[src/rtl/store_cntrl_pkg.sv]
// core: memory-op encodings, pipeline bus, store-buffer entry and lane helper
// Shared by store_cntrl and store_buf; mem_op MSB selects load/store class.
package core;
   localparam int MEM_OP_BITS = 4;
   localparam logic LOAD_PRFX = 1'b0;
   localparam logic STORE_PRFX = 1'b1;
   typedef enum logic [MEM_OP_BITS-1:0] {
      MEM_NOP = 4'b0000,
      MEM_LB  = 4'b0001,
      MEM_LH  = 4'b0010,
      MEM_LW  = 4'b0011,
      MEM_LBU = 4'b0100,
      MEM_LHU = 4'b0101,
      MEM_SB  = 4'b1000,
      MEM_SH  = 4'b1001,
      MEM_SW  = 4'b1010
   } mem_op_t;
   typedef struct packed {
      mem_op_t     mem_op;
      logic [31:0] rs1_data;
      logic [31:0] imm;
      logic [31:0] rs2_data;
      logic        pipeline_stall;
   } pipeline_bus_t;
   typedef struct packed {
      logic [29:0] addr;
      logic [3:0]  be;
      logic [31:0] wdata;
   } st_entry_t;
   typedef struct packed {
      logic [3:0]  be;
      logic [31:0] wdata;
      logic        misaligned;
   } st_lanes_t;
   function automatic st_lanes_t st_lanes(input mem_op_t mem_op, input logic [1:0] off, input logic [31:0] rs2_data);
      st_lanes_t r;
      r.be = mem_op == MEM_SB ? 4'b0001 << off : mem_op == MEM_SH ? 4'b0011 << off : 4'b1111;
      r.wdata = mem_op == MEM_SB ? {4{rs2_data[7:0]}} : mem_op == MEM_SH ? {2{rs2_data[15:0]}} : rs2_data;
      r.misaligned = mem_op == MEM_SB ? 1'b0 : mem_op == MEM_SH ? off[0] : off != 2'b00;
      return r;
   endfunction
endpackage

[src/rtl/store_buf.sv]
// store_buf: in-order FIFO of store entries with per-slot valid/address taps
// Ports: push/din enqueue, pop retires head, full/empty status,
// valid/addr_vec expose every slot (30-bit word address each) for hazard compare.
module store_buf
   import core::*;
#(
   parameter int DEPTH = 2,
   localparam int PTR_W = DEPTH > 1 ? $clog2(DEPTH) : 1
) (
   input  logic                clk_i,
   input  logic                rst_i,
   input  logic                push,
   input  logic                pop,
   input  st_entry_t           din,
   output st_entry_t           head,
   output logic                full,
   output logic                empty,
   output logic [DEPTH-1:0]    valid,
   output logic [DEPTH*30-1:0] addr_vec
);
   st_entry_t mem [DEPTH];
   logic [PTR_W-1:0] rd_ptr, wr_ptr;
   logic [PTR_W:0] count;
   function automatic logic [PTR_W-1:0] nxt(input logic [PTR_W-1:0] p);
      return p == PTR_W'(DEPTH - 1) ? '0 : p + 1'b1;
   endfunction
   always_ff @(posedge clk_i) begin
      if (rst_i) begin
         rd_ptr <= '0;
         wr_ptr <= '0;
         count <= '0;
         valid <= '0;
         for (int i = 0; i < DEPTH; i++) mem[i] <= '0;
      end else begin
         // pop clears before push sets, so a full-buffer push/pop on the same slot stays valid
         if (pop) begin
            rd_ptr <= nxt(rd_ptr);
            valid[rd_ptr] <= 1'b0;
         end
         if (push) begin
            wr_ptr <= nxt(wr_ptr);
            valid[wr_ptr] <= 1'b1;
            mem[wr_ptr] <= din;
         end
         count <= count + {{PTR_W{1'b0}}, push} - {{PTR_W{1'b0}}, pop};
      end
   end
   assign head = mem[rd_ptr];
   assign full = count == (PTR_W + 1)'(DEPTH);
   assign empty = count == '0;
   for (genvar g = 0; g < DEPTH; g++) begin : g_tap
      assign addr_vec[g*30 +: 30] = mem[g].addr;
   end
endmodule

[src/rtl/store_cntrl.sv]
// store_cntrl: MEM-stage store path - lane formatting, store buffer, req/gnt drain
// Ports: bus_i pipeline bus in; mem_* write request/handshake to data memory;
// st_stall_o full-buffer stall, misalign_o dropped-store pulse,
// ld_hazard_o load hits a pending store word, empty_o buffer drained.
module store_cntrl
   import core::*;
#(
   parameter int DEPTH = 2
) (
   input  logic          clk_i,
   input  logic          rst_i,
   input  pipeline_bus_t bus_i,
   output logic          mem_req_o,
   output logic          mem_we_o,
   output logic [31:0]   mem_addr_o,
   output logic [3:0]    mem_be_o,
   output logic [31:0]   mem_wdata_o,
   input  logic          mem_gnt_i,
   output logic          st_stall_o,
   output logic          misalign_o,
   output logic          ld_hazard_o,
   output logic          empty_o
);
   logic [MEM_OP_BITS-1:0] op;
   logic [31:0] addr;
   st_lanes_t lanes;
   st_entry_t head;
   logic is_st, is_ld, ok_st, push, pop, full, empty;
   logic [DEPTH-1:0] valid, hit;
   logic [DEPTH*30-1:0] addr_vec;
   assign op = bus_i.mem_op;
   assign addr = bus_i.rs1_data + bus_i.imm;
   assign lanes = st_lanes(bus_i.mem_op, addr[1:0], bus_i.rs2_data);
   assign is_st = op != MEM_NOP && op[MEM_OP_BITS-1] == STORE_PRFX && !bus_i.pipeline_stall;
   assign is_ld = op != MEM_NOP && op[MEM_OP_BITS-1] == LOAD_PRFX;
   assign ok_st = is_st && !lanes.misaligned;
   assign pop = mem_req_o && mem_gnt_i;
   // a retiring head frees a slot in the same cycle, so a full buffer can still accept
   assign push = ok_st && (!full || pop);
   assign st_stall_o = ok_st && full && !pop;
   for (genvar g = 0; g < DEPTH; g++) begin : g_hit
      assign hit[g] = valid[g] && addr_vec[g*30 +: 30] == addr[31:2];
   end
   assign ld_hazard_o = is_ld && |hit;
   assign mem_req_o = !empty;
   assign mem_we_o = mem_req_o;
   assign mem_addr_o = {head.addr, 2'b00};
   assign mem_be_o = head.be;
   assign mem_wdata_o = head.wdata;
   assign empty_o = empty;
   always_ff @(posedge clk_i) misalign_o <= rst_i ? 1'b0 : is_st && lanes.misaligned;
   store_buf #(.DEPTH(DEPTH)) u_buf (
      .clk_i    (clk_i),
      .rst_i    (rst_i),
      .push     (push),
      .pop      (pop),
      .din      ({addr[31:2], lanes.be, lanes.wdata}),
      .head     (head),
      .full     (full),
      .empty    (empty),
      .valid    (valid),
      .addr_vec (addr_vec)
   );
endmodule

[config.mk]
export PLATFORM = ihp-sg13g2
export DESIGN_NAME = store_cntrl
export DESIGN_NICKNAME = d
export VERILOG_FILES = /design/src/rtl/store_cntrl_pkg.sv /design/src/rtl/store_buf.sv /design/src/rtl/store_cntrl.sv
export SDC_FILE = /design/constraint.sdc
export NUM_CORES = 1
export LEC_CHECK = 0
export ABC_AREA = 0
export BUFFER_PORTS_ARGS = -buffer_cell sg13g2_buf_2
export CAP_MARGIN = 5
export CORE_ASPECT_RATIO = 2
export CORE_MARGIN = 22
export CORE_UTILIZATION = 62
export CTS_CLUSTER_DIAMETER = 100
export CTS_CLUSTER_SIZE = 8
export DETAILED_ROUTE_END_ITERATION = 8
export PLACE_DENSITY = 0.89
export SLEW_MARGIN = 20
export SYNTH_ARGS = -nofsm -noshare
export SYNTH_HDL_FRONTEND = slang
export SYNTH_SLANG_ARGS = --single-unit
[constraint.sdc]
create_clock -name clk_i -period 8 [get_ports clk_i]
set_input_delay 0.8 -clock clk_i [delete_from_list [all_inputs] [get_ports clk_i]]
set_output_delay 0.8 -clock clk_i [all_outputs]
set_load 0.01 [all_outputs]
# [Yosys cells after proc, flatten, opt, wreduce, memory -nomap -nowiden]
# Memories as Yosys holds them, arrays and structs flattened. A register that Yosys moved wholly into a read port is not among the register bits.
# Cells that the tools add are included.
[totals] ramBits=132 output_inout_bits=74 inputBits=104 regBits=7 elab_cells=76 n_memories=1
[memory_table] memory="u_buf.mem" words=2 word_bits=66 read_ports=3 rd_ports_with_merged_regs=1 write_ports=2 line_no="store_buf.sv:21" text="st_entry_t mem [DEPTH];"
[classes] n_reduce_logical=25 n_bitwise=4 shifts=2 n_mux=25 eq_ne=5 n_addsub=5 order_cmp=4
[ops] cell="two-way mux 66 bit" count=1
[ops] cell="OR reduction 66 bit" count=1
[ops] cell="two-way mux 32 bit" count=2
[ops] cell="equality test 30 bit" count=2
[ops] cell="adder 32 bit" count=1
[ops] cell="two-way mux 1 bit" count=15
[ops] cell="logical AND 1 bit" count=14
[ops] cell="equality test 4 bit, second input constant" count=2
[ops] cell="two-way mux 4 bit" count=2
[ops] cell="two-way mux 2 bit" count=3
[ops] cell="logical NOT 1 bit" count=5
[ops] cell="< comparator 1 x 2 -> 1 bit, second input constant" count=2
[ops] cell="nonzero test 4 bit" count=1
[ops] cell="left shift 1 x 2 -> 4 bit, first input constant" count=1
[ops] cell="left shift 2 x 2 -> 4 bit, first input constant" count=1
[ops] cell="adder 1 bit, second input constant" count=2
[ops] cell="adder 2 x 1 -> 2 bit" count=1
[ops] cell="bitwise AND 2 bit" count=1
[ops] cell="demux 1 bit (select 1 bit)" count=2
[ops] cell="equality test 2 bit, second input constant" count=1
[ops] cell="greater-or-equal comparator 1 bit, second input constant" count=2
[ops] cell="logical NOT 2 bit" count=1
[ops] cell="NOT 2 bit" count=1
[ops] cell="OR 2 bit" count=1
[ops] cell="5 further kinds" count=5

# [Longest topological paths before layout]
# Gate-level depths: netlist (run 1).
[depth] ltp_word=12 mapped_depth=19

# [Modules after synthesis]
# A second synthesis (run 1) with hierarchy kept.
[unflattened] cells_unflattened=1525 area_unflattened_um2=20565.2
[by_module_without_submodules] mod="store_buf" n_inst=1 cells_each=743 area_per_inst_um2=12524.8
[by_module_without_submodules] mod="store_cntrl" n_inst=1 cells_each=782 area_per_inst_um2=8040.5

# [Worst setup path after synthesis (run 1)]
# No wires, ideal clock.
[synth_timing] path_type="input-to-output" start="input bus_i[42] (netlist bit)" end="output ld_hazard_o" path_slack_ns=4.028 arrival_time_ns=3.172 cell_stages=17 required_ns=7.200 path_buffers=1 path_cell_list="xnor2_1 > or2_1 > or4_1 > or3_2 > a221oi_1 > or3_2 > nand3_1 > and3_1 > buf_2 > o21ai_1 > xnor2_1 > xnor2_1 > nor3_1 > nand4_1 > or4_1 > or4_1 > a221oi_1"
[synth_via] elab_chain_len=5
[synth_rtl] item="from (decl)" line_no="store_cntrl.sv:12" text="input pipeline_bus_t bus_i,"
[synth_rtl] item="adder 32 bit *" line_no="store_cntrl.sv:32" text="assign addr = bus_i.rs1_data + bus_i.imm;"
[synth_rtl] item="equality test 30 bit" line_no="store_cntrl.sv:42" text="assign hit[g] = valid[g] && addr_vec[g*30 +: 30] == addr[31:2];"
[synth_rtl] item="logical AND 1 bit" line_no="store_cntrl.sv:42"
[synth_rtl] item="OR reduction 2 bit *" line_no="store_cntrl.sv:44" text="assign ld_hazard_o = is_ld && |hit;"
[synth_rtl] item="logical AND 1 bit *" line_no="store_cntrl.sv:44"
[synth_rtl] item="to (decl)" line_no="store_cntrl.sv:21" text="output logic ld_hazard_o,"
# Every way passes the cells marked *; elsewhere a longest branch is shown, timed or not.

# [Worst setup path after layout (run 1)]
# Same ends and word-level chain as after synthesis.

==> results of run 1 <==
cell usage in the layout, fill, tap and decap left out, types with 2 or more instances in the layout:
| cell | synthesis | routed |
|---|---|---|
| buf_8 | 2 | 33 |
| tiehi | 1 | 140 |
| a22oi_1 | 77 | 77 |
| a21oi_2 | 3 | 3 |
| nand2b_1 | 6 | 6 |
| xor2_1 | 51 | 51 |
| nand3b_1 | 3 | 3 |
| a21o_1 | 8 | 8 |
| dfrbpq_1 | 140 | 140 |
| nand3_1 | 23 | 23 |
| or4_1 | 4 | 4 |
| xnor2_1 | 80 | 80 |
| inv_1 | 86 | 98 |
| and3_1 | 3 | 3 |
| or2_1 | 9 | 9 |
| nor4_1 | 10 | 10 |
| mux2_1 | 85 | 85 |
| nor2b_1 | 3 | 3 |
| nand2_1 | 108 | 108 |
| buf_1 | 58 | 57 |
| a221oi_1 | 4 | 4 |
| a21oi_1 | 39 | 39 |
| tielo | 1 | 2 |
| o21ai_1 | 98 | 98 |
| and2_1 | 17 | 17 |
| buf_2 | 3 | 175 |
| nand4_1 | 11 | 11 |
| buf_16 | 0 | 16 |
| nor2_1 | 47 | 47 |
| nor3_1 | 15 | 15 |
| or3_2 | 3 | 3 |
stage by stage:
step	util [%]	instance area (um^2)	power, W	worst slack (ns)	instances
finish	79.2	19900	0.00209	3.25	1373
floorplan	-	16900	0.00115	4.03	1144
CTS	79.2	19900	0.00209	3.23	1373
global route	79.2	19900	0.00215	2.94	1373
global placement	73.0	18400	0.00123	3.37	1312
detailed placement	73.0	18400	0.00124	3.28	1312
power by group:
part / total, W / switching, W / internal [W]
sequential: 0.000980 / 0.00000817 / 0.000971
clock: 0.000856 / 0.000259 / 0.000596
combinational: 0.000256 / 0.000153 / 0.000102
critical path: stages:
cell and delay (ns):
buf_2 0.07, xnor2_1 0.14, or2_1 0.14, or4_1 0.20, or3_2 0.21, a221oi_1 0.30
or3_2 0.20, nand3_1 0.10, and3_1 0.17, o21ai_1 0.14, xnor2_1 0.22, xnor2_1 0.11
nor3_1 0.18, nand4_1 0.15, or4_1 0.22, or4_1 0.23, a221oi_1 0.22, buf_2 0.14
routing by layer:
metal / vias up / wire [um] / GRT usage, %
Metal1: 4131 / - / -
Metal2: 3725 / 19900 / 31.9
Metal3: 330 / 14100 / 15.4
Metal4: 0 / 2910 / 1.80
Metal5: - / 0 / 0
cells by family (layout without fill, tap and decap cells):
| logic type | after synthesis | in the layout | share of synthesized area, % |
|---|---|---|---|
| AOI/OAI and AO/OA | 229 | 229 | 14.4 |
| xor gates and xnor gates | 131 | 131 | 12.0 |
| buffers and inverters | 150 | 379 | 6.17 |
| DFF | 140 | 140 | 43.3 |
| muxes | 85 | 85 | 9.73 |
| other | 2 | 142 | 0.0916 |
| and+or+nand+nor | 267 | 267 | 14.3 |
cell type report:
| class | instances | area (um^2) | area share [%] |
|---|---|---|---|
| inverter | 86 | 468 | 2.35 |
| clock buffer | 49 | 1500 | 7.55 |
| sequential | 140 | 6860 | 34.4 |
| multi-input combinational | 712 | 7990 | 40.1 |
| tie | 142 | 1030 | 5.17 |
| timing repair buffer | 232 | 2000 | 10.0 |
| clock inverter | 12 | 65.3 | 0.328 |
sequential cells by signal, summed over array words and instances (netlist names), named ones only:
register and cells:
u_buf.rd_ptr 1, u_buf.mem 132, u_buf.wr_ptr 1, u_buf.valid 2, misalign_o 1, u_buf.count 2
path summary, 6_finish.rpt:
kind	cells after the start	slack, ns	to
max	18	3.25	ld_hazard_o
min	2	0.28	u_buf.mem[0][33]
max reg2reg	9	5.98	u_buf.mem[1][2]
min reg2reg	2	0.28	u_buf.mem[0][33]
==> results.toml, run 1 <==
[outcome]
failed_checks = "fanout limit"
outcome = "finished, violations left"

[place]
placement.io_buffers = 175
gp_routability_congestion = 0.561
detailedPlacementHpwl_um = 29100

[worst_setup_path]
cp.required_ns = 7.20
worst_setup_path_end_kind = "output port"
worstPathArrival_ns = 3.95
start_kind = "input pin"
regToRegStartpoint = "u_buf.count[0]"
criticalPathCategory = "in -> out"
critical_path.startpoint = "bus_i[42]"
path_max_fanout = 4

[logic_synthesis]
synthDominantAreaCellType = "dfrbpq_1"
average_footprint_of_a_synthesized_cell_um2 = 15.8
synth.distinct_cells = 36
synth-seq-cells = 140
yosys_most_used_dff = "dfrbpq_1"
yosysWarnings = 1
yosysMostFrequentCell = "dfrbpq_1"
synthesis.area_mm2 = 0.0158
post_synth_main_area_contributors = "dfrbpq_1 (43%), mux2_1 (9.7%), xnor2_1 (7.3%), o21ai_1 (5.6%), a22oi_1 (5.3%)"
syn_inst = 1004
ys_seq_area_share_pct = 43.3
yosysTopAreaCellShare_pct = 43.3
synthTopCellsByCount = "dfrbpq_1 (140), nand2_1 (108), o21ai_1 (98), inv_1 (86), mux2_1 (85)"

[route]
route.final.wire_length_um = 37000
number_of_nets_with_antenna_violations_after_routing = 0
dr.first_iter.drc_count = 474
avgRoutedWirePerCell_um = 26.9
num_vias = 8186
routed_via_density = 5.96
detailed_router_iteration_count_before_antenna_repair = 5
drt_drc_violations_left = 0

[cells_and_area]
layout.nets = 1467
areaGrowthSynthToFinish_pct = 25.7
fraction_of_layout_instances_using_a_drive_strength_above_1_pct = 17.0
fill_cells = 1005
antenna_cells = 0

[global_routing]
grt_overflow_total = 0
grt_start_max_net_pins = 17
via_count_of_the_first_global_routing_pass = 7991
number_of_antenna_violations_at_the_first_check_in_global_routing = 0
wire_length_of_the_first_global_routing_pass_um = 55500
groute.usage.overall_pct = 11.8

[floorplanning]
core_area_mm2 = 0.0252
dieHeight_um = 270
fp.dieW_um = 157
fp.dieArea_mm2 = 0.0424
core_rows = 59
initial_utilization_pct = 63.0
num_io_pins = 178
nWellTaps = 0

[clocking]
clk-insertion-delay-late_ns = 0.37
cts.sink_count = 140
cts_setup_buffers = 0
tritoncts.num_buffers = 49
ctsRootBufferMaster = "buf_8"
cts_tree = "done"
clock_path_buffers = 3
cts_hold_repair.buffers = 0
cts_resized = 0
clkTransAtPathRegs_ns = 0.02
htree_levels = 5

[hold_path]
worst_hold_path_type = "reg -> reg"
hold_path_startpoint = "u_buf.mem[0][33]"

[power]
powerDensity_mw_per_mm2 = 105
leakage_nw = 472
vdd_ir_drop_max_uv = 1800

[timing]
clock-skew-final_ns = 0.00927
total_negative_setup_slack_ns = 0
holdWs_ns = 0.282
rsz0062_at_grt = "false"
finalSetupViolations = 0
drv_slew = 0
max_slew_margin_pct = 79.5
fmaxAchievable_mhz = 211
timing.final.hold_violations = 0
final_min_period_over_clock_period_pct = 59.3
max_fanout_violation_count = 1
tightest_slew_ns = 0.515
period_needed_ns = 4.75

[job]
max_cap_viols = 0
No activity file was read; power rests on OpenSTA's default activity.
==> inputs of run 2 (changes only) <==
- CORE_UTILIZATION: 62 -> 52
- PLACE_DENSITY: 0.89 -> 0.79
- clock period: 8 -> 4 ns (I/O delays scaled with it)
==> run 2 against run 1 <==
The flow still finishes with violations (fanout limit); clock power increased by 100%; utilization decreased by 13 points; clock-buffer cell count unchanged; via count decreased by 1.0%; sequential power increased by 100%; clock skew decreased by 0.0016 ns; sequential cell count unchanged; total power increased by 100%; hold slack got worse by 0.11 ns; register-to-register slack got worse by 3.8 ns; non-clock buffer count increased by 16; critical path type unchanged; critical endpoint unchanged.
==> results.toml, run 2 (synthesized netlist as in run 1, its figures left out) <==
[outcome]
outcome = "finished, violations left"
failed_checks = "fanout limit"

[route]
dr.first_iter.drc_count = 541
metal2Wirelength_um = 20800
detailed_router_iteration_count_before_antenna_repair = 5
routed_via_density = 5.83
drt_drc_violations_left = 0
detailroute.wirelength.metal4_um = 2360
metal3RoutedLength_um = 14300
route.final.wire_length_um = 37500
num_vias = 8102
avgRoutedWirePerCell_um = 27.0
number_of_nets_with_antenna_violations_after_routing = 0

[clocking]
cts_tree = "done"
cts.sink_count = 140
clk-insertion-delay-late_ns = 0.37
tritoncts.num_buffers = 49
ctsRootBufferMaster = "buf_8"
htree_levels = 5
cts_hold_repair.buffers = 0
clkTransAtPathRegs_ns = 0.03
clock_path_buffers = 3

[cells_and_area]
fraction_of_layout_instances_using_a_drive_strength_above_1_pct = 17.1
layout.nets = 1483
max_flop_register = "u_buf.mem"
largest_registers = "u_buf.mem: 132 flops, u_buf.count: 2 flops, u_buf.valid: 2 flops"
design_area_mm2 = 0.0201
largest_register_ff_count = 132
final_common_cell = "buf_2"
layout_common_cells = "buf_2 (177), dfrbpq_1 (140), tiehi (140)"
fin_util_pct = 66.4
areaGrowthSynthToFinish_pct = 26.6
antenna_cells = 0

[power]
vdd_ir_drop_max_uv = 10700
powerDensity_mw_per_mm2 = 209
power.share.switching_pct = 20.0
power.share.combinational_pct = 12.4
power.share.clock_pct = 40.8
leakage_nw = 745
netSwitchingPower_w = 0.000838
power.share.sequential_pct = 46.8
internal_power_contribution_w = 0.00335

[global_routing]
grt_start_max_net_pins = 17
number_of_antenna_violations_at_the_first_check_in_global_routing = 0
via_count_of_the_first_global_routing_pass = 7951
grt_overflow_total = 0
groute.usage.overall_pct = 10.4
wire_length_of_the_first_global_routing_pass_um = 56600

[worst_setup_path]
start_kind = "input pin"
critical_path.startpoint = "bus_i[42]"
worst_setup_path_end_kind = "output port"
path_max_fanout = 7
criticalPathCategory = "in -> out"
regToRegStartpoint = "u_buf.count[1]"
cp.required_ns = 3.60
worstPathArrival_ns = 3.28

[place]
placement.io_buffers = 175
placement.setup.worst_slack_ns = 0.234
detailedPlacementHpwl_um = 30300
gp_routability_congestion = 0.564
place_area_mm2 = 0.0184

[timing]
finalSetupViolations = 0
rsz0062_at_grt = "false"
finalWorstSetupSlack_ns = 0.316
final_min_period_over_clock_period_pct = 92.1
clock-skew-final_ns = 0.00771
max_slew_margin_pct = 74.2
max_fanout_violation_count = 1
period_needed_ns = 3.68
holdWs_ns = 0.167
total_negative_setup_slack_ns = 0
drv_slew = 0
timing.final.hold_violations = 0
fmaxAchievable_mhz = 271
tightest_slew_ns = 0.647

[floorplanning]
fp.dieArea_mm2 = 0.0487
core_area_mm2 = 0.0302
initial_utilization_pct = 52.5
core_rows = 65
num_io_pins = 178
dieHeight_um = 291
nWellTaps = 0
fp.dieW_um = 167

[job]
max_cap_viols = 0

[hold_path]
worst_hold_path_type = "in -> reg"
hold_path_startpoint = "rst_i"
-- run 2: cell count changes in the layout (fill, tap and decap cells not counted) --
cell,change
buf_2,+2
buf_1,+13
nor4_2,+1
buf_4,+1
nor4_1,-1
-- run 2: worst max-delay path: stages --
cell      delay, ns
buf_2          0.07
xnor2_1        0.14
or2_1          0.14
or4_1          0.20
or3_2          0.20
a21oi_2        0.15
a21o_1         0.20
a21o_1         0.13
o21ai_1        0.16
xor2_1         0.16
o21ai_1        0.12
nand3_1        0.11
nor4_1         0.17
nand4_1        0.18
nor4_2         0.19
nand4_1        0.18
a221oi_1       0.23
buf_2          0.14
-- run 2: area by class of cell --
class | instances | area [um^2]
fillers | 1550 | 10100
multi-input cells | 712 | 8010
flip-flops and latches | 140 | 6860
repair buffers | 248 | 2130
clock buffers | 49 | 1500
tie cells | 142 | 1030
inverters | 86 | 468
clock inverters | 12 | 65.3
-- run 2: per-stage QoR --
step / power, W / cells
final: 0.00419 / 1389
after global routing: 0.00431 / 1389
after global placement: 0.00248 / 1321
after CTS: 0.00418 / 1382
after floorplan: 0.00231 / 1144
after detailed placement: 0.00248 / 1321
-- run 2: final timing paths --
| check | endpoint | slack [ns] | cells after the start |
|---|---|---|---|
| setup / recovery | ld_hazard_o | 0.32 | 18 |
| hold reg to reg | u_buf.mem[0][32] | 0.28 | 2 |
| setup reg to reg | u_buf.mem[0][17] | 2.15 | 10 |
| hold / removal | u_buf.wr_ptr | 0.17 | 2 |
-- run 2: timing repair --
| item | in CTS | in global routing |
|---|---|---|
| gates resized for setup | 0 | 2 |
| endpoints found under the hold margin | 0 | 0 |
| setup buffers | 0 | 7 |
| setup endpoints to repair | 0 | 1 |
-- run 2: power by group through the flow --
stage / Sequential, W / Clock, W / Combinational, W
4_1_cts: 0.00196 / 0.00171 / 0.000511
6_report: 0.00196 / 0.00171 / 0.000520
5_1_grt: 0.00196 / 0.00178 / 0.000571
3_3_place_gp: 0.00197 / 0 / 0.000502
2_1_floorplan: 0.00197 / 0 / 0.000341
3_5_place_dp: 0.00197 / 0 / 0.000506
-- run 2: per-layer routing --
layer	vias up	share of wire, %	track usage [%]
Metal2	3647	55	29.1
Metal3	295	38	13.6
Metal4	2	6.3	0.750
Metal1	4158	-	-
Metal5	-	0.016	0
==> inputs of run 3 (changes only) <==
--- a/config.mk
+++ b/config.mk
@@ -9,7 +9,9 @@
 export BUFFER_PORTS_ARGS = -buffer_cell sg13g2_buf_2
 export CAP_MARGIN = 5
+export CELL_PAD_IN_SITES_DETAIL_PLACEMENT = 1
+export CELL_PAD_IN_SITES_GLOBAL_PLACEMENT = 1
 export CORE_ASPECT_RATIO = 2
 export CORE_MARGIN = 22
-export CORE_UTILIZATION = 52
+export CORE_UTILIZATION = 41
 export CTS_CLUSTER_DIAMETER = 100
 export CTS_CLUSTER_SIZE = 8
==> constraint.sdc (replaced) <==
create_clock -name clk_i -period 4 [get_ports clk_i]
set_input_delay 0.4 -clock clk_i [delete_from_list [all_inputs] [get_ports clk_i]]
set_output_delay 0.4 -clock clk_i [all_outputs]
set_load 0.1 [all_outputs]
==> run 3 against run 2 <==
The run still ends with fanout limit unresolved; routed wire length increased by 9.7%; combinational power up 23%; clock power about the same; highest routed layer unchanged.
==> results.toml, run 3 (synthesized netlist as in run 1, its figures left out) <==
[outcome]
outcome = "finished, violations left"
failed_checks = "fanout limit"

[route]
routed_via_density = 5.75
avgRoutedWirePerCell_um = 29.3
route.final.wire_length_um = 41100
detailed_router_iteration_count_before_antenna_repair = 4
dr.first_iter.drc_count = 472
num_vias = 8064
drt_drc_violations_left = 0
number_of_nets_with_antenna_violations_after_routing = 0

[floorplanning]
fp.dieArea_mm2 = 0.0589
dieHeight_um = 322
core_rows = 73
core_area_mm2 = 0.0383
nWellTaps = 0
fp.dieW_um = 183
num_io_pins = 178
initial_utilization_pct = 41.4

[global_routing]
grt_start_max_net_pins = 17
groute.usage.overall_pct = 9.35
via_count_of_the_first_global_routing_pass = 8180
grt_overflow_total = 0
number_of_antenna_violations_at_the_first_check_in_global_routing = 0
wire_length_of_the_first_global_routing_pass_um = 60800

[timing]
timing.final.hold_violations = 0
drv_slew = 0
max_fanout_violation_count = 1
tightest_slew_ns = 0.440
period_needed_ns = 3.81
finalSetupViolations = 0
finalWorstSetupSlack_ns = 0.193
clock-skew-final_ns = 0.00557
max_slew_margin_pct = 82.4
final_min_period_over_clock_period_pct = 95.2
fmaxAchievable_mhz = 263

[cells_and_area]
max_flop_register = "u_buf.mem"
final_common_cell = "buf_2"
areaGrowthSynthToFinish_pct = 27.7
antenna_cells = 0
layout_common_cells = "buf_2 (177), dfrbpq_1 (140), tiehi (140)"
largest_register_ff_count = 132
fin_util_pct = 52.9
fraction_of_layout_instances_using_a_drive_strength_above_1_pct = 17.5
largest_registers = "u_buf.mem: 132 flops, u_buf.count: 2 flops, u_buf.valid: 2 flops"
layout.nets = 1497

[place]
placement.setup.worst_slack_ns = 0.184
placement.io_buffers = 175
detailedPlacementHpwl_um = 33300
gp_routability_congestion = 0.560

[worst_setup_path]
cp.required_ns = 3.60
start_kind = "input pin"
crit_chain = "buf_2 > xor2_1 > nand2_2 > or4_1 > or3_2 > buf_1 > a21oi_2 > a21o_1 > a21o_1 > o21ai_1 > xor2_1 > o21ai_1 > nand3_1 > nor4_2 > nand4_1 > nor4_2 > nand4_1 > a221oi_1 > buf_2 > buf_16"
path_max_fanout = 8
critical-path-slowest-cell = "or4_1"
worst_setup_path_end_kind = "output port"
criticalPathCategory = "in -> out"
worstPathArrival_ns = 3.41
critPathMaxStageDelay_ns = 0.21

[power]
power.share.switching_pct = 22.3
powerDensity_mw_per_mm2 = 213
power.share.combinational_pct = 14.8
vdd_ir_drop_max_uv = 5390
power.share.clock_pct = 39.8
netSwitchingPower_w = 0.000961
internal_power_contribution_w = 0.00335
finalPower_w = 0.00432
power.share.sequential_pct = 45.4
leakage_nw = 1100

[clocking]
clock_path_buffers = 3
clk-insertion-delay-late_ns = 0.37
tritoncts.num_buffers = 49
cts_tree = "done"
ctsRootBufferMaster = "buf_8"
cts_hold_repair.buffers = 0
htree_levels = 5
clkTransAtPathRegs_ns = 0.03
cts.sink_count = 140

[hold_path]
worst_hold_path_type = "in -> reg"

[job]
max_cap_viols = 0
run 3: changes by cell type in the layout (fill, tap and decap cells not counted), sizes merged:
cell,delta
buf,+14
run 3: final cells by class:
type	count	area (um^2)
clock buffer	49	1500
clock inverter	12	65.3
fill	2704	18000
inverter	86	468
multi-input combinational	712	8050
sequential	140	6860
tie	142	1030
timing repair buffer	262	2260
run 3: through the flow:
stage	TNS [ns]	hold WS, ns	area (um^2)	std cells
floorplan	0	0.262	16900	1144
global placement	0	0.273	18500	1332
detailed placement	0	0.280	18500	1332
CTS	0	0.158	20100	1393
global route	-0.0701	0.154	20200	1403
finish	0	0.187	20200	1403
run 3: critical path: cells and delay by family:
family                 cells  cell delay (ns)
XOR/XNOR                   2             0.31
buffers and inverters      4             0.40
AND/OR/NAND/NOR            8             1.37
AO/OA/AOI/OAI              6             0.93
run 3: routing by layer:
layer	wire length, um	part of all wire [%]	track usage (%)
Metal2	24800	60	27.5
Metal3	15300	37	11.7
Metal4	1060	2.6	0.00767
Metal5	19	0.046	0
run 3: path summary, 6_finish.rpt:
| check | start | cells past startpoint | to | slack (ns) |
|---|---|---|---|---|
| min reg2reg | u_buf.mem[1][33] | 2 | u_buf.mem[1][33] | 0.28 |
| min | bus_i[0] | 2 | misalign_o | 0.19 |
| max | bus_i[69] | 20 | ld_hazard_o | 0.19 |
| max reg2reg | u_buf.count[1] | 10 | u_buf.mem[1][60] | 2.07 |
run 3: repair_timing:
item,CTS,global route
endpoints found under the setup margin,0,1
gates resized for setup,0,9
setup buffers,0,10
run 3: power groups by stage:
stage	combinational [W]	clock, W	sequential [W]
after CTS	0.000631	0.00174	0.00196
after global routing	0.000696	0.00180	0.00196
after floorplan	0.000436	0	0.00197
after global placement	0.000618	0	0.00197
after detailed placement	0.000626	0	0.00197
final	0.000641	0.00172	0.00196
